**src/rtl/mem_port_arbiter.sv**
```systemverilog
// Two-requester (icache/dcache) arbiter for a single shared memory port.
// One transaction in flight, round-robin on ties, sticky response-timeout flag.
package mem_port_arbiter_pkg;
    typedef struct packed {
        logic        valid;
        logic        we;
        logic [31:0] addr;
        logic [31:0] wdata;
    } memory_io_req32;

    typedef struct packed {
        logic        valid;
        logic [31:0] addr;
        logic [31:0] data;
    } memory_io_rsp32;
endpackage

module mem_port_arbiter
    import mem_port_arbiter_pkg::*;
#(
    parameter int TIMEOUT_CYCLES = 256
) (
    input  logic           clk,
    input  logic           reset,
    input  memory_io_req32 icache_req,
    output memory_io_rsp32 icache_rsp,
    input  memory_io_req32 dcache_req,
    output memory_io_rsp32 dcache_rsp,
    output memory_io_req32 mem_req,
    input  memory_io_rsp32 mem_rsp,
    output logic           busy,
    output logic           timeout_err
);
    typedef enum logic [1:0] {IDLE, WAIT_RSP, DRAIN} state_e;

    localparam logic [15:0] TO_LAST = 16'(TIMEOUT_CYCLES - 1);

    state_e         state_q, state_d;
    logic           owner_ic_q, owner_ic_d;   // 1: icache owns the transaction
    logic           last_ic_q, last_ic_d;     // 1: icache was granted last
    logic [31:0]    pend_addr_q, pend_addr_d;
    logic [15:0]    cnt_q, cnt_d;
    logic           terr_q, terr_d;
    memory_io_req32 mem_req_q, mem_req_d;
    memory_io_rsp32 icache_rsp_q, icache_rsp_d;
    memory_io_rsp32 dcache_rsp_q, dcache_rsp_d;

    logic           grant_ic;
    logic           rsp_match;
    memory_io_rsp32 rsp_out;

    always_ff @(posedge clk) begin
        if (reset) begin
            state_q      <= IDLE;
            owner_ic_q   <= 1'b0;
            last_ic_q    <= 1'b1;
            pend_addr_q  <= '0;
            cnt_q        <= '0;
            terr_q       <= 1'b0;
            mem_req_q    <= '0;
            icache_rsp_q <= '0;
            dcache_rsp_q <= '0;
        end else begin
            state_q      <= state_d;
            owner_ic_q   <= owner_ic_d;
            last_ic_q    <= last_ic_d;
            pend_addr_q  <= pend_addr_d;
            cnt_q        <= cnt_d;
            terr_q       <= terr_d;
            mem_req_q    <= mem_req_d;
            icache_rsp_q <= icache_rsp_d;
            dcache_rsp_q <= dcache_rsp_d;
        end
    end

    always_comb begin
        state_d      = state_q;
        owner_ic_d   = owner_ic_q;
        last_ic_d    = last_ic_q;
        pend_addr_d  = pend_addr_q;
        cnt_d        = cnt_q;
        terr_d       = terr_q;
        mem_req_d    = '0;
        icache_rsp_d = '0;
        dcache_rsp_d = '0;
        rsp_out      = '0;
        grant_ic     = icache_req.valid && (!dcache_req.valid || !last_ic_q);
        rsp_match    = mem_rsp.valid && (mem_rsp.addr == pend_addr_q);

        case (state_q)
            IDLE: begin
                if (icache_req.valid || dcache_req.valid) begin
                    mem_req_d       = grant_ic ? icache_req : dcache_req;
                    mem_req_d.valid = 1'b1;
                    pend_addr_d     = grant_ic ? icache_req.addr : dcache_req.addr;
                    owner_ic_d      = grant_ic;
                    last_ic_d       = grant_ic;
                    cnt_d           = '0;
                    state_d         = WAIT_RSP;
                end
            end
            WAIT_RSP: begin
                // A matching response wins over a timeout landing in the same cycle
                if (rsp_match || cnt_q == TO_LAST) begin
                    rsp_out.valid = 1'b1;
                    rsp_out.addr  = pend_addr_q;
                    rsp_out.data  = rsp_match ? mem_rsp.data : 32'h0;
                    terr_d        = terr_q | !rsp_match;
                    state_d       = DRAIN;
                    if (owner_ic_q) icache_rsp_d = rsp_out;
                    else            dcache_rsp_d = rsp_out;
                end else begin
                    cnt_d = cnt_q + 16'd1;
                end
            end
            DRAIN:   state_d = IDLE;
            default: state_d = IDLE;
        endcase
    end

    assign mem_req     = mem_req_q;
    assign icache_rsp  = icache_rsp_q;
    assign dcache_rsp  = dcache_rsp_q;
    assign busy        = (state_q != IDLE);
    assign timeout_err = terr_q;
endmodule

```
**config.mk**
```make
export PLATFORM = ihp-sg13g2
export DESIGN_NAME = mem_port_arbiter
export DESIGN_NICKNAME = d
export VERILOG_FILES = /design/src/rtl/mem_port_arbiter.sv
export SDC_FILE = /design/constraint.sdc
export NUM_CORES = 1
export LEC_CHECK = 0
export BUFFER_PORTS_ARGS = -buffer_cell sg13g2_buf_2
export CAP_MARGIN = 10
export CORE_MARGIN = 18
export CORE_UTILIZATION = 46
export CTS_BUF_LIST = sg13g2_buf_8
export DETAILED_ROUTE_END_ITERATION = 12
export PLACE_DENSITY = 0.83
export SYNTH_ARGS = -nofsm -noshare
export SYNTH_HDL_FRONTEND = slang
export SYNTH_SLANG_ARGS = --single-unit
```
**constraint.sdc**
```tcl
create_clock -name clk -period 1.3 [get_ports clk]
set_input_delay 0.13 -clock clk [delete_from_list [all_inputs] [get_ports clk]]
set_output_delay 0.13 -clock clk [all_outputs]
set_load 0.05 [all_outputs]
```
==> results.txt, run 1 <==
Clock Latency Late Sink - 0.28 ns
WS Path Type - reg2reg
CTS Buffer Depth - 3
Nets - 1945
Final Max Slew Viols - 0
Commonest non-fill, non-tap cell in the layout - buf_2
Status - complete, but fails checks
Register bit total from synthesis - 249
Initial DRC Count - 506
RSZ-0062 raised after global routing - true
Tmin final - 1.67 ns
Top Layer Used - Metal4
Delay-heaviest family, CP - simple AND/OR/NAND/NOR gates
CP most frequent cell - buf_16
Num Clock Sinks - 249
Pre-CTS WS - -0.332 ns
Avg Synthesized Cell Area - 21.0 sq um
Antenna violations before repair - 0
Final GP Congestion - 0.587
First-pass GRT wire length - 71200 microns
Root buffer cell - buf_8
CP max stage cell - or4_1
CTS tree - done
CP bufs+invs - 4
Number of well taps - 0
Row cnt - 52
Vias/cell - 5.12
DR WL/cell - 30.1 microns
Final hold violation count - 0
Sequential area share after synthesis - 0.656
Fraction of the cycle the final worst path needs - 1.28
Largest net degree at the start of global routing - 9
Num CTS Buffers - 41
Final setup fails - 149
Grt total ovfl - 0
Violated checks - setup timing
Yosys warns - 1
Peak supply drop - 12.1 mV
Vias - 8944
Metal2 WL - 28000 microns
Max-fanout violation count - 0
HP Class - in2reg
Startpoint types - flip-flop
Post-synthesis instance total - 885
Slew @ Worst Pin - 0.306 ns
Initial Utilization - 0.471
Max Cap Viol - 0
Cell variety after synth - 33
DP Wirelength - 40700 microns
Worst EP required - 1.46 ns
Die area - 56200 sq um
WP data arrival - 1.83 ns
Port Buffers - 396
Setup Skew - 0.0165 ns
Drt first pass iters - 4
CP peak stage delay - 0.26 ns
CORE AREA - 39400 sq um
ANT nets after route - 0
Final worst slack - -0.368 ns
# DRC - 0
Metal3 routed WL - 22600 microns
Number of global-route vias before repair - 8998
Mapped Area - 18600 sq um
Pwr Density - 594 nW/um^2
Antenna Cells - 0
Slew margin rel. - 0.878
DIE WIDTH - 237 microns
Maximum clock rate - 599 MHz
GRT Total Usage - 0.114
Placed Area - 24900 sq um
Most frequent cells in the layout - buf_2 (412), tiehi (249), dfrbpq_1 (245)
Crit-path cells - xnor2_1, nand4_1, or4_1, nor3_2, buf_1, and3_2, buf_8, buf_16, buf_16, and2_1
CP endpoint kind - flip-flop
WL final - 52600 microns
Share of cells above drive strength 1 - 0.341
Leakage power - 954 nW
Die Height - 237 microns
Final instance area - 27600 sq um
H-tree levels - 3
I/O Pins - 397
Area grow syn2layout - 48.4%
CP Max Fanout - 8
Wire length on Metal4 - 2000 microns
CTS clk-pin slew, worst paths - 0.03 ns
[layout make-up]
type                            instances  area (sq um)
Multi-Input combinational cell        535          5740
Sequential cell                       249         12200
Clock inverter                          2          18.1
Tie cell                              249          1810
Clock buffer                           41           967
Timing Repair Buffer                  632          6650
Inverter                               38           212
Fill cell                            1730         11800
[worst min-delay path, delay by kind of cell]
| kind | cells | cell delay (ns) |
|---|---|---|
| AO/OA/AOI/OAI | 1 | 0.05 |
| buffers and inverters | 1 | 0.06 |
| AND/OR/NAND/NOR | 1 | 0.03 |
[power breakdown]
part	switching, W	internal [W]	total (W)
clock network	0.00194	0.00234	0.00428
logic	0.000888	0.000557	0.00144
registers	0.0000571	0.0106	0.0107
[logic make-up (layout without fill, tap and decap cells)]
group           count (synthesis)  after routing  synth area share
simple gates                  377            377             0.191
flops                         249            249             0.656
compound gates                112            112            0.0614
buf+inv                       100            713            0.0528
xor+xnor                       33             33            0.0258
mux                            13             13            0.0127
other cells                     1            249          0.000390
[through the flow]
| step | setup TNS (ns) | hold slack, ns | utilization | std cells | power (W) |
|---|---|---|---|---|---|
| 2_1_floorplan | -0.250 | 0.217 | - | 1133 | 0.0114 |
| 3_3_place_gp | -32.66 | 0.286 | 0.631 | 1648 | 0.0120 |
| 3_5_place_dp | -38.41 | 0.287 | 0.631 | 1648 | 0.0121 |
| 4_1_cts | -29.34 | 0.0000231 | 0.678 | 1727 | 0.0163 |
| 5_1_grt | -54.11 | 0.00108 | 0.700 | 1746 | 0.0168 |
| 6_report | -42.77 | 0.0220 | 0.700 | 1746 | 0.0164 |
[registers in the layout, indices dropped and copies added (netlist names)]
register and cells:
mem_req 66, dcache_rsp 65, icache_rsp 65, pend_addr_q 32
cnt_q 16, state_q 2, last_ic_q 1, owner_ic_q 1
timeout_err 1
[final timing paths]
check,end,start,slack [ns],depth (start not counted)
setup / recovery,dcache_rsp[24],pend_addr_q[29],-0.37,10
hold / removal,mem_req[28],icache_req[28],0.02,3
setup reg to reg,dcache_rsp[24],pend_addr_q[29],-0.37,10
hold reg to reg,cnt_q[15],cnt_q[15],0.32,2
[layer usage]
| metal | vias to the layer above | global-route usage |
|---|---|---|
| Metal4 | 0 | 0 |
| Metal2 | 4063 | 0.290 |
| Metal1 | 4600 | - |
| Metal5 | - | 0 |
| Metal3 | 281 | 0.179 |
[synth_stat cells (all sizes together)]
| master | n | area, sq um |
|---|---|---|
| dfrbpq | 249 | 12200 |
| and2 | 82 | 744 |
| nand3 | 11 | 99.8 |
| nand4 | 13 | 142 |
| nor2b | 2 | 18.1 |
| nand2 | 136 | 987 |
| o21ai | 6 | 54.4 |
| or2 | 2 | 18.1 |
| xor2 | 17 | 247 |
| a21o | 34 | 432 |
| mux2 | 13 | 236 |
| or3 | 2 | 25.4 |
| xnor2 | 16 | 232 |
| buf | 62 | 775 |
| or4 | 2 | 29.0 |
| and4 | 10 | 145 |
| nor4 | 11 | 163 |
| nand2b | 6 | 54.4 |
| inv | 38 | 207 |
| a22oi | 1 | 10.8 |
| nand3b | 1 | 12.7 |
| a21oi | 71 | 644 |
| nor2 | 22 | 163 |
| tiehi | 1 | 7.26 |
| nor3 | 71 | 869 |
| and3 | 6 | 76.2 |
[what timing repair did]
action                                 in CTS  in global routing
hold buffers                               20                 11
pin swaps                                  29                 50
endpoints found under the hold margin      29                 16
setup buffers                              19                 10
setup endpoints to repair                 149                159
gates resized for setup                    55                 55
(Power assumes the default switching activity.)
==> inputs of run 2 (changes only) <==
--- a/config.mk
+++ b/config.mk
@@ -11,6 +11,7 @@
 export CORE_UTILIZATION = 46
 export CTS_BUF_LIST = sg13g2_buf_8
 export DETAILED_ROUTE_END_ITERATION = 12
+export HOLD_SLACK_MARGIN = 0.1
 export PLACE_DENSITY = 0.83
 export SYNTH_ARGS = -nofsm -noshare
 export SYNTH_HDL_FRONTEND = slang
==> run 2 against run 1 <==
  * The flow still finishes with violations (setup timing)
  * Die area stayed put
  * First-iteration DRC count is 49% higher
  * Count of clock-buffer cells in the layout stayed put
  * Global-route usage is 2.2 points higher
  * Critical endpoint is now dcache_rsp[43]
  * Highest routed layer is now Metal5
==> results.txt, run 2 (synthesis gave the netlist of run 1 again) <==
H-tree levels - 3 (unchanged)
Grt total ovfl - 0 (unchanged)
Metal3 usage - 0.191 (was 0.179)
Vias/cell - 5.39 (was 5.12)
Maximum clock rate - 611 MHz (was 599 MHz)
Port Buffers - 396 (unchanged)
Fraction of the cycle the final worst path needs - 1.26 (was 1.28)
Root buffer cell - buf_8 (unchanged)
Max-fanout violation count - 0 (unchanged)
Clock Latency Late Sink - 0.28 ns (about the same)
Non-Filler Instances - 1855 (was 1746)
Pwr Density - 578 nW/um^2 (was 594 nW/um^2)
Final instance area - 29000 sq um (was 27600 sq um)
I/O Pins - 397 (unchanged)
Area grow syn2layout - 55.8% (was 48.4%)
WL final - 60900 microns (was 52600 microns)
Tmin final - 1.64 ns (was 1.67 ns)
HP Class - in2reg (unchanged)
CTS Buffer Depth - 3 (unchanged)
Num Clock Sinks - 249 (unchanged)
Vias - 9992 (was 8944)
Leakage power - 905 nW (was 954 nW)
Worst EP required - 1.44 ns (was 1.46 ns)
# DRC - 0 (unchanged)
Wire length on Metal4 - 4590 microns (was 2000 microns)
Hold_ws - 0.110 ns (was 0.0220 ns)
Num CTS Buffers - 41 (unchanged)
RSZ-0062 raised after global routing - true (unchanged)
CTS clk-pin slew, worst paths - 0.03 ns (about the same)
Most frequent cells in the layout - buf_2 (417), tiehi (249), dfrbpq_1 (244) (was buf_2 (412), tiehi (249), dfrbpq_1 (245))
Metal3 routed WL - 24300 microns (was 22600 microns)
CTS tree - done (unchanged)
GRT Total Usage - 0.136 (was 0.114)
Slew @ Worst Pin - 0.322 ns (was 0.306 ns)
Final worst slack - -0.336 ns (was -0.368 ns)
Metal4 global-route usage - 0.0153 (was 0)
CP endpoint kind - flip-flop (unchanged)
Max Cap Viol - 0 (unchanged)
CP Max Fanout - 8 (unchanged)
WP data arrival - 1.77 ns (was 1.83 ns)
Peak supply drop - 13.5 mV (was 12.1 mV)
Share of cells above drive strength 1 - 0.315 (was 0.341)
Final hold violation count - 0 (unchanged)
WS Path Type - reg2reg (unchanged)
DP Cell Count - 1648 (unchanged)
First-pass GRT wire length - 84400 microns (was 71200 microns)
Commonest non-fill, non-tap cell in the layout - buf_2 (unchanged)
Antenna violations before repair - 0 (unchanged)
DR WL/cell - 32.8 microns (was 30.1 microns)
Startpoint types - flip-flop (unchanged)
CORE AREA - 39400 sq um (unchanged)
Die Height - 237 microns (unchanged)
ANT nets after route - 0 (unchanged)
DP Wirelength - 40700 microns (unchanged)
Antenna Cells - 0 (unchanged)
Drt first pass iters - 5 (was 4)
Number of well taps - 0 (unchanged)
Number of flip-flops in the largest register - 66 (unchanged)
Status - complete, but fails checks (unchanged)
Metal2 WL - 31900 microns (was 28000 microns)
Slew margin rel. - 0.871 (was 0.878)
Final setup fails - 149 (unchanged)
DIE WIDTH - 237 microns (unchanged)
Largest net degree at the start of global routing - 9 (unchanged)
Final GP Congestion - 0.587 (unchanged)
Die area - 56200 sq um (unchanged)
Nets - 2054 (was 1945)
Power Total - 0.0167 W (was 0.0164 W)
Violated checks - setup timing (unchanged)
Initial DRC Count - 756 (was 506)
GRT Metal2 Usage - 0.358 (was 0.290)
Setup Skew - 0.0145 ns (was 0.0165 ns)
Number of global-route vias before repair - 10000 (was 8998)
Placed Area - 24900 sq um (unchanged)
Final Max Slew Viols - 0 (unchanged)
Row cnt - 52 (unchanged)
Initial Utilization - 0.471 (unchanged)
Most used routing layer - Metal2 (unchanged)
run 2: cell count changes in the layout (fill, tap and decap cells not counted), moves of 3 or more:
cell / previous run / this run
dlygate4sd3_1: 31 / 147
buf_16: 14 / 2
buf_2: 412 / 417
nor2_1: 18 / 21
nor2_2: 4 / 1
nor3_1: 1 / 4
nor3_2: 70 / 67
run 2: area by class of cell:
type	instances	area [sq um]
repair buffers	741	8060
fillers	1595	10500
clock inverters	2	18.1
clock buffers	41	967
flip-flops and latches	249	12200
inverters	38	209
multi-input cells	535	5690
tie cells	249	1810
run 2: per-layer routing:
layer / vias up / share of wire
Metal1: 4820 / -
Metal2: 4647 / 0.52
Metal3: 521 / 0.40
Metal4: 4 / 0.075
Metal5: - / 0.00023
run 2: report_power, final:
part	internal (W)	switching, W
sequential	0.0106	0.0000608
clock	0.00234	0.00200
combinational	0.000741	0.000987
total	0.0137	0.00305
run 2: timing repair:
action                                 4_1_cts  5_1_grt
resized for setup                           55       17
endpoints found under the hold margin      121        1
pin swaps                                   29       40
hold buffers                               145        2
setup endpoints to repair                  149      159
setup buffers                               19       15
run 2: path summary, 6_finish.rpt:
path	cells past startpoint	end	slack, ns	from
setup / recovery	9	dcache_rsp[43]	-0.34	pend_addr_q[0]
hold / removal	3	mem_req[42]	0.11	dcache_req[42]
setup reg to reg	9	dcache_rsp[43]	-0.34	pend_addr_q[0]
hold reg to reg	2	cnt_q[15]	0.34	cnt_q[15]
run 2: metrics by stage:
step	setup TNS [ns]	setup WS, ns	util
3_3_place_gp	-32.66	-0.263	0.631
3_5_place_dp	-38.41	-0.332	0.631
6_report	-39.66	-0.336	0.734
5_1_grt	-51.67	-0.420	0.734
4_1_cts	-29.34	-0.264	0.730
2_1_floorplan	-0.250	-0.00935	-
run 2: worst max-delay path: stages (launching register included):
cell and delay, ns:
dfrbpq_1 0.19, xnor2_1 0.15, nand4_1 0.19, or4_1 0.26, nor3_2 0.14, buf_1 0.11, o21ai_1 0.12, buf_4 0.14
buf_8 0.10, nor3_2 0.10
==> inputs of run 3 (changes only) <==
--- a/config.mk
+++ b/config.mk
@@ -5,14 +5,15 @@
 export SDC_FILE = /design/constraint.sdc
 export NUM_CORES = 1
 export LEC_CHECK = 0
+export ABC_AREA = 1
 export BUFFER_PORTS_ARGS = -buffer_cell sg13g2_buf_2
 export CAP_MARGIN = 10
 export CORE_MARGIN = 18
-export CORE_UTILIZATION = 46
+export CORE_UTILIZATION = 47
 export CTS_BUF_LIST = sg13g2_buf_8
 export DETAILED_ROUTE_END_ITERATION = 12
 export HOLD_SLACK_MARGIN = 0.1
-export PLACE_DENSITY = 0.83
+export PLACE_DENSITY = 0.84
 export SYNTH_ARGS = -nofsm -noshare
 export SYNTH_HDL_FRONTEND = slang
 export SYNTH_SLANG_ARGS = --single-unit
==> run 3 against run 2 <==
  * The flow still finishes with violations (setup timing)
  * Global-route usage fell by 0.50 points
  * Count of clock-buffer cells in the layout did not move
  * Clock skew rose by 0.00069 ns
  * Critical path depth rose by 3
  * Cell area rose by 0.11%
  * Clock power barely moved
  * Hold slack improved by 0.018 ns
  * Via count rose by 1.0%
  * Critical path type unchanged
  * Largest power group unchanged
==> results.txt, run 3 <==
Status - complete, but fails checks (unchanged)
Violated checks - setup timing (unchanged)
Peak supply drop - 18.8 mV (was 13.5 mV)
Number of flip-flops in the largest register - 66 (unchanged)
Mapped Area - 18700 sq um (was 18600 sq um)
Final Max Slew Viols - 0 (unchanged)
Share of cells above drive strength 1 - 0.349 (was 0.315)
Nets - 2125 (was 2054)
Clock Latency Late Sink - 0.28 ns (about the same)
FF-to-FF path depth - 12 (was 9)
Pre-CTS WS - -0.358 ns (was -0.332 ns)
Root buffer cell - buf_8 (unchanged)
Antenna violations before repair - 0 (unchanged)
Num Clock Sinks - 249 (unchanged)
Vias - 10100 (was 9992)
Avg Synthesized Cell Area - 19.2 sq um (was 21.0 sq um)
HP Class - in2reg (unchanged)
CP Max Fanout - 8 (unchanged)
Startpoint types - flip-flop (unchanged)
Tmin final - 1.61 ns (was 1.64 ns)
R2R Path Start - pend_addr_q[15] (was pend_addr_q[0])
ANT nets after route - 0 (unchanged)
Area grow syn2layout - 55.3% (was 55.8%)
Num CTS Buffers - 41 (unchanged)
CP endpoint kind - flip-flop (unchanged)
GRT Total Usage - 0.131 (was 0.136)
# DRC - 0 (unchanged)
Fill count - 1535 (was 1595)
Die Height - 235 microns (was 237 microns)
CTS clk-pin slew, worst paths - 0.04 ns (was 0.03 ns)
Commonest non-fill, non-tap cell in the layout - buf_2 (unchanged)
Worst EP required - 1.44 ns (about the same)
Number of well taps - 0 (unchanged)
Main area contributors after synthesis - dfrbpq_1 (65%), nor2_1 (6.0%), nand2_1 (4.7%) (was dfrbpq_1 (66%), nand2_1 (5.3%), and2_1 (4.0%))
Pwr Density - 578 nW/um^2 (about the same)
Row cnt - 52 (unchanged)
Sequential area share after synthesis - 0.654 (was 0.656)
Top cells by count, synth - dfrbpq_1 (249), nor2_1 (154), inv_1 (132) (was dfrbpq_1 (249), nand2_1 (136), and2_1 (82))
Slew @ Worst Pin - 0.290 ns (was 0.322 ns)
CORE AREA - 39100 sq um (was 39400 sq um)
Worst reg2reg setup slack - -0.31 ns (was -0.34 ns)
RSZ-0062 raised after global routing - true (unchanged)
Most common cell in the netlist - dfrbpq_1 (unchanged)
Yosys top cell by area - dfrbpq_1 (unchanged)
H-tree levels - 3 (unchanged)
Hold path startpoint - reset (was dcache_req[42])
Max-fanout violation count - 0 (unchanged)
Final hold violation count - 0 (unchanged)
Hold_ws - 0.127 ns (was 0.110 ns)
Initial DRC Count - 748 (was 756)
Yosys warns - 1 (unchanged)
Cell variety after synth - 33 (unchanged)
WP data arrival - 1.76 ns (was 1.77 ns)
Grt total ovfl - 0 (unchanged)
Antenna Cells - 0 (unchanged)
CTS Buffer Depth - 3 (unchanged)
Hold Path Sink - last_ic_q (was mem_req[42])
Port Buffers - 396 (unchanged)
DIE WIDTH - 235 microns (was 237 microns)
WL final - 57300 microns (was 60900 microns)
Leakage power - 890 nW (was 905 nW)
Die area - 55300 sq um (was 56200 sq um)
Number of global-route vias before repair - 9851 (was 10000)
Ys flop type - dfrbpq_1 (unchanged)
Area share of the leading cell type in the synthesized netlist - 0.654 (was 0.656)
CTS tree - done (unchanged)
Register bit total from synthesis - 249 (unchanged)
Initial Utilization - 0.478 (was 0.471)
WHS Path Cells - 3 (unchanged)
DR WL/cell - 29.8 microns (was 32.8 microns)
Most frequent cells in the layout - buf_2 (415), tiehi (249), dfrbpq_1 (245) (was buf_2 (417), tiehi (249), dfrbpq_1 (244))
Vias/cell - 5.24 (was 5.39)
Final worst slack - -0.315 ns (was -0.336 ns)
Critical R2R Capture - icache_rsp[19] (was dcache_rsp[43])
Drt first pass iters - 5 (unchanged)
WS Path Type - reg2reg (unchanged)
Slew margin rel. - 0.884 (was 0.871)
Maximum clock rate - 619 MHz (was 611 MHz)
Final setup fails - 148 (was 149)
Crit path launch - pend_addr_q[15] (was pend_addr_q[0])
Final GP Congestion - 0.606 (was 0.587)
DP Wirelength - 37900 microns (was 40700 microns)
First-pass GRT wire length - 80700 microns (was 84400 microns)
Max Cap Viol - 0 (unchanged)
Setup Skew - 0.0152 ns (was 0.0145 ns)
I/O Pins - 397 (unchanged)
Largest net degree at the start of global routing - 9 (unchanged)
Fraction of the cycle the final worst path needs - 1.24 (was 1.26)
Post-synthesis instance total - 973 (was 885)
run 3: layout make-up:
cell class / instances / area, sq um / share of cell area
Clock buffer: 41 / 967 / 0.0334
Clock inverter: 2 / 23.6 / 0.000814
Inverter: 137 / 775 / 0.0267
Multi-Input combinational cell: 541 / 5370 / 0.185
Sequential cell: 249 / 12200 / 0.421
Tie cell: 249 / 1810 / 0.0623
Timing Repair Buffer: 707 / 7850 / 0.271
run 3: worst max-delay path: stages, from the launching register on:
cell	delay [ns]
dfrbpq_1	0.20
a22oi_1	0.10
nand3_1	0.14
nor4_2	0.18
nor2b_2	0.14
nand3b_1	0.11
buf_4	0.11
nand2_2	0.04
nand3_1	0.10
buf_2	0.12
buf_16	0.09
buf_16	0.08
nor2_2	0.06
run 3: power by group:
part           total (W)  switching [W]  internal (W)
registers         0.0107      0.0000611        0.0106
logic            0.00174       0.000995      0.000747
clock network    0.00431        0.00196       0.00235
total             0.0168        0.00302        0.0137
run 3: cells by family (layout without fill, tap and decap cells):
group / count (synthesis) / in the layout / share of synthesized area
other: 1 / 249 / 0.000389
multiplexers: 31 / 31 / 0.0301
flip-flops: 249 / 249 / 0.654
buffers and inverters: 182 / 887 / 0.0846
XOR/XNOR: 14 / 14 / 0.0109
AO/OA/AOI/OAI: 125 / 125 / 0.0617
AND/OR/NAND/NOR: 371 / 371 / 0.159
run 3: layer usage:
| metal | vias to the layer above | part of all wire | wire length [microns] | GRT usage |
|---|---|---|---|---|
| Metal5 | - | 0.0031 | 175 | 0 |
| Metal4 | 16 | 0.061 | 3500 | 0.00986 |
| Metal3 | 481 | 0.39 | 22100 | 0.180 |
| Metal2 | 4711 | 0.55 | 31500 | 0.354 |
| Metal1 | 4884 | - | - | - |
run 3: through the flow:
stage                     instance area [sq um]  utilization  setup TNS [ns]  std cells  total power (W)
final                                     29000        0.742          -40.00       1926           0.0168
after global routing                      29000        0.742          -61.57       1926           0.0171
after CTS                                 28600        0.733          -33.71       1923           0.0165
after detailed placement                  25100        0.644          -38.47       1765           0.0122
after global placement                    25100        0.643          -34.06       1763           0.0121
after floorplan                           20600            -           -4.09       1221           0.0115
run 3: how the worst max path moves through the flow:
stage	end	slack, ns	cells past startpoint
floorplan	dcache_rsp[54]	-0.05	13
global placement	dcache_rsp[45]	-0.28	13
detailed placement	dcache_rsp[46]	-0.36	13
CTS	icache_rsp[52]	-0.27	14
global route	icache_rsp[20]	-0.47	13
finish	icache_rsp[19]	-0.31	12
run 3: what timing repair did:
action	CTS	global route
setup buffers	27	5
endpoints found under the hold margin	100	0
pin swaps	12	13
endpoints found under the setup margin	149	166
resized for setup	110	54
hold buffers	102	0
